==> src/rtl/button_event_arbiter.sv <==
// button_event_arbiter: synchronizes, debounces and edge-detects N push buttons,
// times long presses, and serializes press/release/long-press events onto a
// single valid/ready output using a round-robin arbiter.
module button_event_arbiter #(
  parameter int unsigned N_BUTTONS         = 4,
  parameter bit          INVERT            = 1'b1,
  parameter int unsigned DEBOUNCE_CYCLES   = 500000,
  parameter int unsigned LONG_PRESS_CYCLES = 25000000,
  localparam int unsigned ID_W = (N_BUTTONS > 1) ? $clog2(N_BUTTONS) : 1
) (
  input  logic                 clock,
  input  logic                 reset,
  input  logic [N_BUTTONS-1:0] button_signal,
  output logic                 event_valid,
  input  logic                 event_ready,
  output logic [ID_W-1:0]      event_id,
  output logic [1:0]           event_type,
  output logic [N_BUTTONS-1:0] overflow
);

  localparam int unsigned CNT_W  = $clog2(DEBOUNCE_CYCLES + 1);
  localparam int unsigned HOLD_W = (LONG_PRESS_CYCLES > 0) ? $clog2(LONG_PRESS_CYCLES + 1) : 1;

  typedef enum logic [1:0] {
    EV_PRESS   = 2'b00,
    EV_RELEASE = 2'b01,
    EV_LONG    = 2'b10
  } ev_type_t;

  logic [N_BUTTONS-1:0] sync1, sync2, stable;
  logic [CNT_W-1:0]     cnt [N_BUTTONS];
  logic [N_BUTTONS-1:0] flip, rise, fall, long_hit;
  logic [N_BUTTONS-1:0] pend_press, pend_long, pend_release, any_pend;
  logic [N_BUTTONS-1:0] clr_press, clr_long, clr_release;
  logic [ID_W-1:0]      ptr, win_idx, cand;
  logic                 win_found, load;
  ev_type_t             win_type;
  int unsigned          scan;

  // Two-flop synchronizer followed by a per-button stability counter
  always_ff @(posedge clock) begin
    if (reset) begin
      sync1  <= '0;
      sync2  <= '0;
      stable <= '0;
      for (int unsigned i = 0; i < N_BUTTONS; i++) cnt[i] <= '0;
    end else begin
      sync1 <= button_signal ^ {N_BUTTONS{INVERT}};
      sync2 <= sync1;
      for (int unsigned i = 0; i < N_BUTTONS; i++) begin
        if (sync2[i] == stable[i]) begin
          cnt[i] <= '0;
        end else if (flip[i]) begin
          stable[i] <= sync2[i];
          cnt[i]    <= '0;
        end else begin
          cnt[i] <= cnt[i] + 1'b1;
        end
      end
    end
  end

  // Debounced level changes this cycle, split into rising and falling edges
  always_comb begin
    flip = '0;
    for (int unsigned i = 0; i < N_BUTTONS; i++)
      flip[i] = (sync2[i] != stable[i]) && (cnt[i] == CNT_W'(DEBOUNCE_CYCLES - 1));
    rise = flip & sync2;
    fall = flip & ~sync2;
  end

  generate
    if (LONG_PRESS_CYCLES > 0) begin : g_long
      logic [HOLD_W-1:0] hold [N_BUTTONS];

      // Hold timer runs while pressed and saturates at the threshold
      always_ff @(posedge clock) begin
        if (reset) begin
          for (int unsigned i = 0; i < N_BUTTONS; i++) hold[i] <= '0;
        end else begin
          for (int unsigned i = 0; i < N_BUTTONS; i++) begin
            if (!stable[i])
              hold[i] <= '0;
            else if (hold[i] != HOLD_W'(LONG_PRESS_CYCLES))
              hold[i] <= hold[i] + 1'b1;
          end
        end
      end

      // Long-press fires exactly on the edge the timer reaches the threshold
      always_comb begin
        long_hit = '0;
        for (int unsigned i = 0; i < N_BUTTONS; i++)
          long_hit[i] = stable[i] && (hold[i] == HOLD_W'(LONG_PRESS_CYCLES - 1));
      end
    end else begin : g_no_long
      // Long-press disabled
      always_comb long_hit = '0;
    end
  endgenerate

  // Round-robin pick of the first button with pending work, then the
  // per-button type in causal order: press, long, release
  always_comb begin
    any_pend  = pend_press | pend_long | pend_release;
    win_found = 1'b0;
    win_idx   = '0;
    cand      = '0;
    scan      = 0;
    for (int unsigned i = 0; i < N_BUTTONS; i++) begin
      scan = 32'(ptr) + i;
      if (scan >= N_BUTTONS) scan = scan - N_BUTTONS;
      cand = ID_W'(scan);
      if (!win_found && any_pend[cand]) begin
        win_found = 1'b1;
        win_idx   = cand;
      end
    end

    if (pend_press[win_idx])     win_type = EV_PRESS;
    else if (pend_long[win_idx]) win_type = EV_LONG;
    else                         win_type = EV_RELEASE;

    load        = win_found && (!event_valid || event_ready);
    clr_press   = '0;
    clr_long    = '0;
    clr_release = '0;
    if (load) begin
      case (win_type)
        EV_PRESS: clr_press[win_idx]   = 1'b1;
        EV_LONG:  clr_long[win_idx]    = 1'b1;
        default:  clr_release[win_idx] = 1'b1;
      endcase
    end
  end

  // Pending flags; a new event on an already-pending, ungranted flag is
  // merged and recorded in the sticky overflow bit
  always_ff @(posedge clock) begin
    if (reset) begin
      pend_press   <= '0;
      pend_long    <= '0;
      pend_release <= '0;
      overflow     <= '0;
    end else begin
      pend_press   <= rise | (pend_press & ~clr_press);
      pend_long    <= long_hit | (pend_long & ~clr_long);
      pend_release <= fall | (pend_release & ~clr_release);
      overflow     <= overflow
                    | (rise     & pend_press   & ~clr_press)
                    | (long_hit & pend_long    & ~clr_long)
                    | (fall     & pend_release & ~clr_release);
    end
  end

  // Output slot and round-robin pointer
  always_ff @(posedge clock) begin
    if (reset) begin
      event_valid <= 1'b0;
      event_id    <= '0;
      event_type  <= EV_PRESS;
      ptr         <= '0;
    end else if (load) begin
      event_valid <= 1'b1;
      event_id    <= win_idx;
      event_type  <= win_type;
      ptr         <= (win_idx == ID_W'(N_BUTTONS - 1)) ? '0 : win_idx + 1'b1;
    end else if (event_ready) begin
      event_valid <= 1'b0;
    end
  end

endmodule

==> config.mk <==
export PLATFORM = ihp-sg13g2
export DESIGN_NAME = button_event_arbiter
export DESIGN_NICKNAME = d
export VERILOG_FILES = /design/src/rtl/button_event_arbiter.sv
export SDC_FILE = /design/constraint.sdc
export NUM_CORES = 1
export LEC_CHECK = 0
export BUFFER_PORTS_ARGS = -buffer_cell sg13g2_buf_4
export CELL_PAD_IN_SITES_DETAIL_PLACEMENT = 0
export CELL_PAD_IN_SITES_GLOBAL_PLACEMENT = 2
export CORE_MARGIN = 20
export CORE_UTILIZATION = 39
export CTS_BUF_LIST = sg13g2_buf_16
export CTS_CLUSTER_SIZE = 6
export DETAILED_ROUTE_END_ITERATION = 10
export PLACE_DENSITY = 0.84
export SLEW_MARGIN = 20
export SYNTH_ARGS = -nofsm -noshare
export SYNTH_HDL_FRONTEND = slang
export SYNTH_SLANG_ARGS = --single-unit
==> constraint.sdc <==
create_clock -name clock -period 1.55 [get_ports clock]
set_clock_uncertainty 0.05 [all_clocks]
set_input_delay 0.31 -clock clock [delete_from_list [all_inputs] [get_ports clock]]
set_output_delay 0.31 -clock clock [all_outputs]
set_load 0.01 [all_outputs]
**Yosys cells after proc, flatten, opt, wreduce, memory -nomap -nowiden**

Memories as Yosys holds them, arrays and structs flattened.
Cells that the tools add are included.

- Bits in registers: 35
- Memory bits (writable): 176
- Output and inout bits: 9
- Memories: 2

Memories:

| memory | depth | width | rd ports | clocked after Yosys merged registers in | write ports | line | RTL |
|---|---|---|---|---|---|---|---|
| g_long.hold | 4 | 25 | 4 | 0 | 4 | 74 | `logic [HOLD_W-1:0] hold [N_BUTTONS];` |
| cnt | 4 | 19 | 4 | 0 | 4 | 31 | `logic [CNT_W-1:0] cnt [N_BUTTONS];` |

- $add $sub $neg: 16
- $lt $le $gt $ge: 10
- Eq/ne operators: 22
- Multiplexer cells: 131
- Bitwise gates (word level): 48
- Reduce and logical (&&, ||, !) cells: 25

Operator list:

| cell | number |
|---|---|
| $mux W19 | 12 |
| $mux W25 | 8 |
| $add A25 B1 Y25 const B | 4 |
| $eq A25 B25 Y1 const B | 4 |
| $ne A25 B25 Y1 const B | 4 |
| $mux W1 | 87 |
| $add A19 B1 Y19 const B | 4 |
| $eq A19 B19 Y1 const B | 4 |
| $and A4 B4 Y4 | 11 |
| $or A4 B4 Y4 | 8 |
| $mux W4 | 6 |
| $mux W2 | 11 |
| $not A4 Y4 | 5 |
| $or A1 B1 Y1 | 20 |
| $lt A2 B3 Y1 const B | 5 |
| $logic_and A1 B1 Y1 | 13 |
| $bmux W1 S2 | 6 |
| $ge A3 B3 Y1 const B | 3 |
| $reduce_and A2 Y1 | 4 |
| $sub A2 B1 Y2 const B | 4 |
| $add A2 B2 Y3 const B | 2 |
| $eq A1 B1 Y1 | 4 |
| $eq A2 B2 Y1 const B | 2 |
| $logic_not A1 Y1 | 4 |
| other kinds (11) | 17 |

**Depth between registers and ports, before layout**

Gate-level depths: netlist of run 1.

- Depth in word-level cells: 26
- Mapped depth: 12
- Depth with buffers taken out: 7

**Least setup slack after synthesis of run 1**

OpenSTA, ideal clock, no wires.

- Path type: reg-to-reg
- Start point: mem g_long.hold[2][0] (netlist bit)
- End point: mem g_long.hold[2][24] (netlist bit)
- Setup time: 0.127 ns
- Data arrival time: 1.528 ns
- Required time: 1.373 ns
- Slack: -0.154 ns
- Stages on the path, launching flop included: 13
- Period minus slack after synthesis: 1.704 ns
- Cell sequence: dfrbpq_1 -> buf_4 -> and4_1 -> buf_2 -> and4_1 -> and4_1 -> buf_4 -> and4_1 -> buf_4 -> nand3_1 -> buf_2 -> or3_1 -> a21oi_1

RTL lines:

| what | line |
|---|---|
| start, declared | 74 |

**Worst setup path in the final report of run 1**

- Start point: reg pend_release[0]
- End point: reg overflow[2]

- Longest elaborated chain between the ends: 25
- Elaborated cells between the ends (all ways): 53
- Those cells by class: 2 x order compare; 1 x eq/ne; 30 x mux; 10 x bitwise; 10 x reduce/logical

Ends and longest elaborated chain:

| what | line | RTL |
|---|---|---|
| start, declared | 33 | `logic [N_BUTTONS-1:0] pend_press, pend_long, pend_release, any_pend;` |
| start signal, assigned | 148 | `pend_release <= fall \| (pend_release & ~clr_release);` |
| $or A4 B4 Y4 * | 105 | `any_pend = pend_press \| pend_long \| pend_release;` |
| $bmux W1 S2 | 114 | `if (!win_found && any_pend[cand]) begin` |
| $mux W1 (implied by the code) | 114 |  |
| $mux W1 | 114 |  |
| $logic_not A1 Y1 | 114 |  |
| $logic_and A1 B1 Y1 | 114 |  |
| $mux W1 | 114 |  |
| $logic_not A1 Y1 | 114 |  |
| [9 not listed] | -- |  |
| $logic_not A2 Y1 | 129 | `case (win_type)` |
| $mux W4 | 129 |  |
| $mux W4 | 128 | `if (load) begin` |
| $not A4 Y4 | 150 | `\| (rise & pend_press & ~clr_press)` |
| $and A4 B4 Y4 | 150 |  |
| $or A4 B4 Y4 | 150 |  |
| $or A4 B4 Y4 | 151 | `\| (long_hit & pend_long & ~clr_long)` |
| $or A4 B4 Y4 * | 152 | `\| (fall & pend_release & ~clr_release);` |
| end signal, assigned | 149 | `overflow <= overflow` |
| end, declared | 18 | `output logic [N_BUTTONS-1:0] overflow` |

Mark *: on every way between the ends. The rest lies on a longest branch, timed or not. The select of a mux whose other input is x is not followed.
A chain may end at the register's enable or synchronous reset.

==> implementation parameters, run 1 <==
Parameter                              Value

Status
  Status    complete, but fails checks
  Failing checks    negative setup slack

Critical path
  CP Launch Point    pend_release[0]
  Worst path cell trace    or3_1 > a221oi_1 > buf_1 > or2_1 > a221oi_1 > buf_2 > or4_1 > a221oi_1 > nor2_1
  Category of the most critical setup path    flip-flop to flip-flop
  Buffering stage count on the worst path with inverters included    2
  Endpoint required time on the critical path    1.64 ns
  Worst setup EP type    flip-flop
  Cell family contributing the most delay on the critical path    simple AND/OR/NAND/NOR gates
  Type of element launching the critical path    flip-flop
  Crit Path Max Fanout    3
  Slowest cell on the critical path    sg13g2_or4_1
  Critical register-to-register path startpoint    pend_release[0]
  Critical path data arrival time    1.69 ns
  Top cell by count, worst path    sg13g2_a221oi_1
  Stage delay of the slowest cell on the critical path    0.21 ns

Cells and area
  Commonest cells after routing, fill and taps aside    sg13g2_tiehi, sg13g2_dfrbpq_1, sg13g2_nor2_1, sg13g2_buf_1, sg13g2_xor2_1
  Number of filler cells placed in the layout    2715
  Most common cell after layout, fill and taps aside    sg13g2_tiehi
  Share of cells above drive strength 1    0.0793
  Area occupied by multi-input gates    7910 sq um
  Non-Filler Cell Area, Final    about 23000 sq um
  Antenna Cells    0
  Area growth from synthesis to final layout    23.3%
  Non-Filler Instances    1413
  Area occupied by registers    around 10000 sq um
  Net count reported at finish    1416
  Post-Route Utilization    0.494

Yosys
  Seq/Total Area, Yosys    0.543
  Compound-cell area share of the yosys netlist    0.0311
  Xor-xnor portion of the synthesized cell area    0.127
  Count of unique library cells instantiated by Yosys    34
  Post-Synthesis Mean Instance Area    roughly 17 sq um
  Combinational family with the most area after synthesis    simple AND/OR/NAND/NOR gates
  Proportion of synthesized area in mux cells    0.00191
  Post-Syn Area    around 19000 sq um
  Number of synthesized register bits    about 210
  Gate count of the mapped netlist    1089
  Synth warnings    1
  Basic-gate share of the synthesized area counting and, or, nand and nor cells    0.251

Timing
  Transition at the pin with the smallest max-transition slack    0.279 ns
  Number of hold-slack violations in the final timing report    0
  Max-Slew Margin vs Limit    0.889
  Max-fanout violation count    0
  Final setup violation count    5
  Total negative slack    -0.134 ns
  Max-slew violations    0
  Unrepaired setup endpoints after global routing    true
  Ratio of final minimum period to clock period    1.03
  Time the worst path needs with I/O delays and setup    1.60 ns
  FMAX    roughly 620 MHz
  Setup ws final    -0.0527 ns

Power
  VDD IR-drop max    7430 uV
  Power per Cell Area    598 nW/um^2
  Leakage power figure    between 1500 and 2000 nW

Clock tree
  CTS root buffer    sg13g2_buf_16
  Sinks on the clock net    between 200 and 250
  CTS H-Tree Depth    3
  Clock insertion delay at the later pin of the skew report    0.26 ns
  Number of buffers inserted by hold repair at cts    0
  Number of buffers added by the clock tree synthesis step    45
  Clk pin slew, worst setup/hold paths    0.02 ns
  Number of buffers on the longest clock path    3
  Clock tree from TritonCTS    done

GRT
  Number of antenna violations at the first check in global routing    0
  GR Metal2 Demand/Resource    0.123
  Global routing Metal4 resource utilization    0.000126
  First-pass GRT wire length    44100 microns
  Busiest layer in global routing    Metal2
  All-layer global routing usage    0.0517
  Number of global-route vias before repair    7713
  Grt ovf    0
  Largest net degree at the start of global routing    9
  Global routing Metal3 resource utilization    0.0870

Floorplan
  TAP cells    0
  Initial core utilization    0.401
  Number of top-level pins    16
  Overall die width    between 200 and 300 microns
  Vertical extent of the die    around 260 microns
  Core area    47500 sq um
  Cell row count    57
  Die outline area    68100 sq um

Detailed routing
  Total via count after detailed routing    7348
  Final WL    26400 microns
  Routed vias/inst    5.20
  Final antenna-violating net count    0
  WL per Instance    18.7 microns
  DRC Markers    0
  Initial drt markers    257
  DRT Pass-1 Iters    4

Placement
  Port Buffer Count    15
  Placed Instance Area    between 20000 and 25000 sq um
  Count of placed standard cells including taps    approximately 1.3k
  Half-perimeter wire length of the detailed placement result    between 15000 and 20000 microns
  Final GP Congestion    0.466

Hold path
  Min-Delay Path Class    input port to flip-flop
  Hold Startpoint    button_signal[2]

Run
  Number of max-cap violations    0
## final timing paths
path	to	slack [ns]	cells past startpoint
worst min register to register	sync2[2]	0.20	1
worst min-delay path	sync1[2]	0.13	2
worst max register to register	overflow[2]	-0.05	9
worst max-delay path	overflow[2]	-0.05	9
## synthesized netlist by cell type
cell,number,area share
sg13g2_dfrbpq_1,211,0.54
sg13g2_nor2_1,183,0.070
sg13g2_xor2_1,87,0.066
sg13g2_nand2_1,82,0.031
sg13g2_xnor2_1,80,0.061
sg13g2_buf_1,54,0.021
sg13g2_inv_1,46,0.013
sg13g2_nand3_1,41,0.020
sg13g2_nand4_1,40,0.023
sg13g2_a21oi_1,34,0.016
sg13g2_and2_1,32,0.015
sg13g2_nor4_1,27,0.015
sg13g2_and4_1,26,0.020
sg13g2_nand2b_1,24,0.011
sg13g2_nor3_1,16,0.0076
sg13g2_o21ai_1,14,0.0067
sg13g2_nor2b_1,13,0.0062
sg13g2_buf_2,12,0.0057
sg13g2_and3_1,11,0.0073
sg13g2_or3_1,11,0.0073
sg13g2_or2_1,9,0.0043
sg13g2_a221oi_1,7,0.0053
sg13g2_a22oi_1,5,0.0028
sg13g2_or4_1,5,0.0038
sg13g2_buf_4,4,0.0031
sg13g2_nor4_2,4,0.0046
sg13g2_buf_8,2,0.0025
sg13g2_mux2_1,2,0.0019
sg13g2_nor3_2,2,0.0017
sg13g2_nand3b_1,1,0.00067
sg13g2_nor2_2,1,0.00057
sg13g2_or3_2,1,0.00076
sg13g2_or4_2,1,0.00086
sg13g2_tiehi,1,0.00038
## cells by family after synthesis
logic type | count (synthesis)
and+or+nand+nor | 530
DFF | 211
xor gates and xnor gates | 167
buffers and inverters | 118
AOI/OAI and AO/OA | 60
muxes | 2
other | 1
## registers in the layout, summed over array words and instances, names as in the netlist
name and flops:
g_long.hold 100, stable 4, sync2 4, cnt 76, pend_release 4, sync1 4
event_id 2, event_type 2, event_valid 1, ptr 2, pend_long 4, overflow 4
pend_press 4
## timing repair
item,in CTS,in global routing
setup buffers,1,21
endpoints found under the setup margin,3,33
pin swaps,1,24
resized for setup,1,29
## area by class of cell
cell class / count / share of cell area
sequential: 211 / 0.441
multi-input combinational: 759 / 0.337
clock buffer: 49 / 0.0947
tie: 211 / 0.0653
timing repair buffer: 135 / 0.0505
inverter: 46 / 0.0107
clock inverter: 2 / 0.000696
## through the flow
stage               setup WS, ns  power [mW]  hold WS [ns]
floorplan                -0.0700        7.53         0.196
global placement          0.0340        7.56         0.199
detailed placement      -0.00776        7.56         0.199
CTS                      0.00241        14.1        0.0954
global route              -0.143        14.4        0.0965
finish                   -0.0527        14.0         0.128
## power breakdown
part | internal (mW) | switching [mW]
Combinational | 0.0254 | 0.0871
Sequential | 7.40 | 0.00567
Clock | 4.59 | 1.91
Total | 12.0 | 2.00
## metal layers
metal   up-vias  wire [microns]
Metal1     4214               -
Metal2     3094           14500
Metal3       40           11700
Metal4        0             262
Metal5        -               0
Power figures use the tool's default switching activity.
==> inputs of run 2 (changes only) <==
--- a/config.mk
+++ b/config.mk
@@ -6,7 +6,7 @@
 export NUM_CORES = 1
 export LEC_CHECK = 0
 export BUFFER_PORTS_ARGS = -buffer_cell sg13g2_buf_4
-export CELL_PAD_IN_SITES_DETAIL_PLACEMENT = 0
+export CELL_PAD_IN_SITES_DETAIL_PLACEMENT = 1
 export CELL_PAD_IN_SITES_GLOBAL_PLACEMENT = 2
 export CORE_MARGIN = 20
 export CORE_UTILIZATION = 39
==> run 2 against run 1 <==
Compared with the run above:
- final area rose by 0.22%
- total power hardly changed
- flip-flop and latch count unchanged
- global-route usage is 0.51 points higher
- utilization rose by 0.11 points
- count of clock-buffer cells in the layout unchanged
- critical path type unchanged
- the run still ends with negative setup slack unresolved
- critical endpoint is now pend_long[2]
==> implementation parameters, run 2 (same netlist as run 1, synthesis figures left out) <==
Parameter                              Value

Status
  Status    complete, but fails checks (unchanged)
  Failing checks    negative setup slack (unchanged)

Power
  Power per Cell Area    596 nW/um^2 (was 598 nW/um^2)
  VDD IR-drop max    10900 uV (was 7430 uV)
  Leakage power figure    1490 nW (was 1620 nW)

Clock tree
  CTS root buffer    sg13g2_buf_16 (unchanged)
  Clock tree from TritonCTS    done (unchanged)
  Clk pin slew, worst setup/hold paths    0.02 ns (about the same)
  Number of buffers on the longest clock path    3 (unchanged)
  Number of buffers inserted by hold repair at cts    0 (unchanged)
  Number of buffers added by the clock tree synthesis step    45 (unchanged)
  Sinks on the clock net    211 (unchanged)
  Clock insertion delay at the later pin of the skew report    0.26 ns (about the same)
  CTS H-Tree Depth    3 (unchanged)

Hold path
  Hold Startpoint    button_signal[0] (was button_signal[2])
  Worst Hold Endpoint    sync1[0] (was sync1[2])
  Worst hold path cell count    2 (unchanged)
  Min-Delay Path Class    input port to flip-flop (unchanged)

Detailed routing
  Detailed-routed wire length on Metal4    211 microns (was 262 microns)
  Total via count after detailed routing    7571 (was 7348)
  Final WL    29200 microns (was 26400 microns)
  DRC Markers    0 (unchanged)
  Routed vias/inst    5.33 (was 5.20)
  DRT Pass-1 Iters    4 (unchanged)
  WL per Instance    20.5 microns (was 18.7 microns)
  Final antenna-violating net count    0 (unchanged)
  Routed Metal2 length    16600 microns (was 14500 microns)
  Initial drt markers    288 (was 257)
  Length of routed Metal3 wiring    12400 microns (was 11700 microns)

Timing
  Setup ws final    -0.0484 ns (was -0.0527 ns)
  Transition at the pin with the smallest max-transition slack    0.297 ns (was 0.279 ns)
  Max-fanout violation count    0 (unchanged)
  Number of hold-slack violations in the final timing report    0 (unchanged)
  Final setup violation count    5 (unchanged)
  Max-slew violations    0 (unchanged)
  Unrepaired setup endpoints after global routing    true (unchanged)
  Max-Slew Margin vs Limit    0.881 (was 0.889)
  FMAX    626 MHz (was 624 MHz)
  Time the worst path needs with I/O delays and setup    1.60 ns (about the same)
  Ratio of final minimum period to clock period    1.03 (about the same)

Cells and area
  Registers with the most flip-flops    g_long.hold: 100 flops, cnt: 76 flops (unchanged)
  Number of filler cells placed in the layout    3129 (was 2715)
  Commonest cells after routing, fill and taps aside    sg13g2_tiehi, sg13g2_dfrbpq_1, sg13g2_nor2_1, sg13g2_buf_1, sg13g2_xor2_1 (unchanged)
  Share of cells above drive strength 1    0.0859 (was 0.0793)
  Non-Filler Cell Area, Final    23500 sq um (about the same)
  Area growth from synthesis to final layout    23.5% (was 23.3%)
  Reg with most FFs    g_long.hold (unchanged)
  Most common cell after layout, fill and taps aside    sg13g2_tiehi (unchanged)
  Post-Route Utilization    0.495 (was 0.494)
  Net count reported at finish    1423 (was 1416)
  Antenna Cells    0 (unchanged)
  Max FFs per register    100 (unchanged)

Critical path
  Crit. path cell count    9 (unchanged)
  Reg2Reg Setup Slack    -0.05 ns (about the same)
  Crit Path Max Fanout    4 (was 3)
  Endpoint required time on the critical path    1.63 ns (was 1.64 ns)
  Crit Reg-Reg Endpoint    pend_long[2] (was overflow[2])
  Worst path cell trace    or3_1 > a221oi_1 > o21ai_1 > buf_1 > a221oi_1 > buf_2 > or4_1 > nand2_1 > a21oi_1 (was or3_1 > a221oi_1 > buf_1 > or2_1 > a221oi_1 > buf_2 > or4_1 > a221oi_1 > nor2_1)
  Worst setup EP type    flip-flop (unchanged)
  Category of the most critical setup path    flip-flop to flip-flop (unchanged)
  Stage delay of the slowest cell on the critical path    0.21 ns (about the same)
  Cell family contributing the most delay on the critical path    compound AO/OA/AOI/OAI gates (was simple AND/OR/NAND/NOR gates)
  Critical register-to-register path startpoint    pend_press[0] (was pend_release[0])
  Slowest cell on the critical path    sg13g2_a221oi_1 (was sg13g2_or4_1)
  Type of element launching the critical path    flip-flop (unchanged)
  Worst r2r path cells    9 (unchanged)
  Buffering stage count on the worst path with inverters included    2 (unchanged)
  Top cell by count, worst path    sg13g2_a221oi_1 (unchanged)
  Critical path data arrival time    1.67 ns (was 1.69 ns)

GRT
  First-pass GRT wire length    48800 microns (was 44100 microns)
  All-layer global routing usage    0.0568 (was 0.0517)
  Grt ovf    0 (unchanged)
  Number of global-route vias before repair    8245 (was 7713)
  Number of antenna violations at the first check in global routing    0 (unchanged)
  Largest net degree at the start of global routing    9 (unchanged)

Floorplan
  Die outline area    68100 sq um (unchanged)
  TAP cells    0 (unchanged)
  Core area    47500 sq um (unchanged)
  Cell row count    57 (unchanged)
  Number of top-level pins    16 (unchanged)
  Vertical extent of the die    261 microns (unchanged)
  Initial core utilization    0.401 (unchanged)
  Overall die width    261 microns (unchanged)

Placement
  Final GP Congestion    0.466 (unchanged)
  Half-perimeter wire length of the detailed placement result    20800 microns (was 18800 microns)
  Port Buffer Count    15 (unchanged)
  Placed Instance Area    21000 sq um (unchanged)
  Worst setup slack after placement    -0.0137 ns (was -0.00776 ns)

Run
  Number of max-cap violations    0 (unchanged)
run 2: timing repair:
action	in CTS	in global routing
setup buffers	1	23
resized for setup	1	37
pin swaps	1	35
endpoints found under the setup margin	4	59
run 2: report_power, final:
| group | switching [mW] | total, mW | internal (mW) |
|---|---|---|---|
| registers | 0.00589 | 7.40 | 7.40 |
| logic | 0.0902 | 0.116 | 0.0254 |
| clock network | 1.90 | 6.50 | 4.59 |
run 2: stage by stage:
stage	setup TNS (ns)	std cells	hold WS (ns)	total power, mW
2_1_floorplan	-0.154	1299	0.196	7.53
3_3_place_gp	0	1345	0.199	7.56
3_5_place_dp	-0.0227	1345	0.199	7.56
4_1_cts	-0.0114	1397	0.103	14.1
5_1_grt	-1.01	1420	0.0991	14.4
6_report	-0.149	1420	0.129	14.0
run 2: layout make-up:
class	instances	area [sq um]	share of cell area
clock buffers	49	2220	0.0945
clock inverters	2	16.3	0.000695
inverters	46	252	0.0107
multi-input cells	759	7930	0.337
flip-flops and latches	211	10300	0.440
tie cells	211	1530	0.0651
repair buffers	142	1210	0.0516
run 2: worst max path at each step:
stage / endpoint / slack, ns / start
finish: pend_long[2] / -0.05 / pend_press[0]
global route: overflow[2] / -0.15 / pend_release[1]
floorplan: g_long.hold[2][24] / -0.07 / g_long.hold[2][0]
detailed placement: pend_long[3] / -0.01 / pend_release[0]
CTS: pend_long[3] / -0.008 / pend_release[0]
global placement: overflow[3] / 0.03 / pend_release[0]
run 2: routing by layer:
metal   up-vias  share of wire  track usage
Metal5        -              0            0
Metal3       49           0.42       0.0907
Metal4        0         0.0072            0
Metal1     4229              -            -
Metal2     3293           0.57        0.142
==> inputs of run 3 (changes only) <==
--- a/config.mk
+++ b/config.mk
@@ -13,7 +13,7 @@
 export CTS_BUF_LIST = sg13g2_buf_16
 export CTS_CLUSTER_SIZE = 6
 export DETAILED_ROUTE_END_ITERATION = 10
-export PLACE_DENSITY = 0.84
+export PLACE_DENSITY = 0.85
 export SLEW_MARGIN = 20
 export SYNTH_ARGS = -nofsm -noshare
 export SYNTH_HDL_FRONTEND = slang
==> run 3 against run 2 <==
Compared with the run above:
- the flow still finishes with violations (negative setup slack)
- die area unchanged
- cell count down 0.92%
- final area shrank 0.48%
- critical path type unchanged
==> implementation parameters, run 3 (same netlist as run 1, synthesis figures left out) <==
Parameter                              Value

Status
  Status    complete, but fails checks (unchanged)
  Failing checks    negative setup slack (unchanged)

Detailed routing
  WL per Instance    20.6 microns (was 20.5 microns)
  Initial drt markers    224 (was 288)
  DRC Markers    0 (unchanged)
  DRT Pass-1 Iters    4 (unchanged)
  Final WL    29100 microns (was 29200 microns)
  Routed vias/inst    5.27 (was 5.33)
  Total via count after detailed routing    7409 (was 7571)
  Final antenna-violating net count    0 (unchanged)

Timing
  Setup ws final    -0.000446 ns (was -0.0484 ns)
  Worst hold slack    0.129 ns (about the same)
  Max-fanout violation count    0 (unchanged)
  Final setup violation count    1 (was 5)
  Number of hold-slack violations in the final timing report    0 (unchanged)
  Ratio of final minimum period to clock period    1.00 (was 1.03)
  Max-slew violations    0 (unchanged)
  Time the worst path needs with I/O delays and setup    1.55 ns (was 1.60 ns)
  Max-Slew Margin vs Limit    0.886 (was 0.881)
  Unrepaired setup endpoints after global routing    true (unchanged)
  Transition at the pin with the smallest max-transition slack    0.287 ns (was 0.297 ns)
  FMAX    645 MHz (was 626 MHz)

Cells and area
  Share of cells above drive strength 1    0.0874 (was 0.0859)
  Antenna Cells    0 (unchanged)
  Commonest cells after routing, fill and taps aside    sg13g2_tiehi, sg13g2_dfrbpq_1, sg13g2_nor2_1, sg13g2_buf_1, sg13g2_xor2_1 (unchanged)
  Most common cell after layout, fill and taps aside    sg13g2_tiehi (unchanged)
  Reg with most FFs    g_long.hold (unchanged)
  Net count reported at finish    1410 (was 1423)
  Area growth from synthesis to final layout    22.9% (was 23.5%)
  Number of filler cells placed in the layout    3139 (was 3129)
  Registers with the most flip-flops    g_long.hold: 100 flops, cnt: 76 flops (unchanged)
  Max FFs per register    100 (unchanged)

Critical path
  Endpoint required time on the critical path    1.64 ns (was 1.63 ns)
  Crit Path Max Fanout    4 (unchanged)
  Type of element launching the critical path    flip-flop (unchanged)
  Worst setup EP type    flip-flop (unchanged)
  Category of the most critical setup path    flip-flop to flip-flop (unchanged)
  Worst r2r path cells    8 (was 9)
  Critical path data arrival time    1.64 ns (was 1.67 ns)

Power
  Switching component of the power    1.99 mW (was 2.00 mW)
  Switching portion of total power    0.142 (was 0.143)
  Int Power    12.0 mW (about the same)
  VDD IR-drop max    16100 uV (was 10900 uV)
  Leakage power figure    1490 nW (about the same)
  Sequential power share    0.529 (was 0.528)
  Power per Cell Area    598 nW/um^2 (was 596 nW/um^2)
  Share of power burned in the clock network    0.463 (was 0.464)
  Share of total power in combinational logic    0.008 (about the same)
  Total power consumption of the routed design    14.0 mW (about the same)

Floorplan
  Core area    47500 sq um (unchanged)
  Initial core utilization    0.401 (unchanged)
  Die outline area    68100 sq um (unchanged)
  Number of top-level pins    16 (unchanged)
  Cell row count    57 (unchanged)
  Overall die width    261 microns (unchanged)
  Vertical extent of the die    261 microns (unchanged)
  TAP cells    0 (unchanged)

Run
  Number of max-cap violations    0 (unchanged)

GRT
  Grt ovf    0 (unchanged)
  First-pass GRT wire length    48300 microns (was 48800 microns)
  Number of global-route vias before repair    8120 (was 8245)
  Number of antenna violations at the first check in global routing    0 (unchanged)
  All-layer global routing usage    0.0567 (was 0.0568)
  Largest net degree at the start of global routing    9 (unchanged)

Clock tree
  CTS H-Tree Depth    3 (unchanged)
  Number of buffers added by the clock tree synthesis step    45 (unchanged)
  Number of buffers inserted by hold repair at cts    0 (unchanged)
  Sinks on the clock net    211 (unchanged)
  Clock tree from TritonCTS    done (unchanged)
  Clock insertion delay at the later pin of the skew report    0.26 ns (about the same)
  Clk pin slew, worst setup/hold paths    0.02 ns (about the same)
  CTS root buffer    sg13g2_buf_16 (unchanged)
  Number of buffers on the longest clock path    3 (unchanged)

Placement
  Port Buffer Count    15 (unchanged)
  Final GP Congestion    0.465 (was 0.466)
  Half-perimeter wire length of the detailed placement result    21200 microns (was 20800 microns)

Hold path
  Worst hold path cell count    2 (unchanged)
  Min-Delay Path Class    input port to flip-flop (unchanged)
-- run 3: path summary, 6_finish.rpt --
path                    startpoint  slack, ns           to
hold reg to reg           sync1[3]       0.20     sync2[3]
setup reg to reg   pend_release[0]    -0.0004  overflow[2]
hold / removal    button_signal[0]       0.13     sync1[0]
setup / recovery   pend_release[0]    -0.0004  overflow[2]
-- run 3: repair_timing --
action                     CTS  global route
setup buffers                1            13
pin swaps                    1            33
setup endpoints to repair    3            56
resized for setup            0            38
-- run 3: layout make-up --
class	instances	area, sq um	share of cell area
inverters	46	252	0.0108
clock buffers	49	2220	0.0950
tie cells	211	1530	0.0654
clock inverters	2	16.3	0.000698
repair buffers	129	1100	0.0471
multi-input cells	759	7930	0.339
flip-flops and latches	211	10300	0.442
-- run 3: power groups by stage --
stage          clock network [mW]  logic (mW)  registers (mW)
2_1_floorplan                   0      0.0788            7.45
3_3_place_gp                    0       0.104            7.46
3_5_place_dp                    0       0.105            7.46
4_1_cts                      6.58       0.105            7.40
5_1_grt                      6.82       0.134            7.40
6_report                     6.49       0.114            7.40
-- run 3: layer usage --
metal / GRT usage / vias up / wire length [microns]
Metal5: 0 / - / 0
Metal1: - / 4196 / -
Metal3: 0.0865 / 45 / 12000
Metal4: 0.000316 / 0 / 185
Metal2: 0.146 / 3168 / 16900
-- run 3: through the flow --
step	std cells	area, sq um	setup TNS, ns	setup slack (ns)	util
2_1_floorplan	1299	20600	-0.154	-0.0700	-
3_3_place_gp	1342	20900	0	0.0202	0.441
5_1_grt	1407	23400	-0.836	-0.119	0.493
4_1_cts	1394	23200	-0.00123	-0.00123	0.488
3_5_place_dp	1342	20900	-0.00922	-0.00864	0.441
6_report	1407	23400	-0.000446	-0.000446	0.493
-- run 3: critical path, stage by stage, from the launching register on --
cell             delay, ns
sg13g2_dfrbpq_2       0.18
sg13g2_or3_1          0.18
sg13g2_a221oi_1       0.19
sg13g2_o21ai_1        0.17
sg13g2_buf_2          0.13
sg13g2_mux2_1         0.14
sg13g2_or4_1          0.20
sg13g2_a221oi_1       0.14
sg13g2_nor2_1         0.05
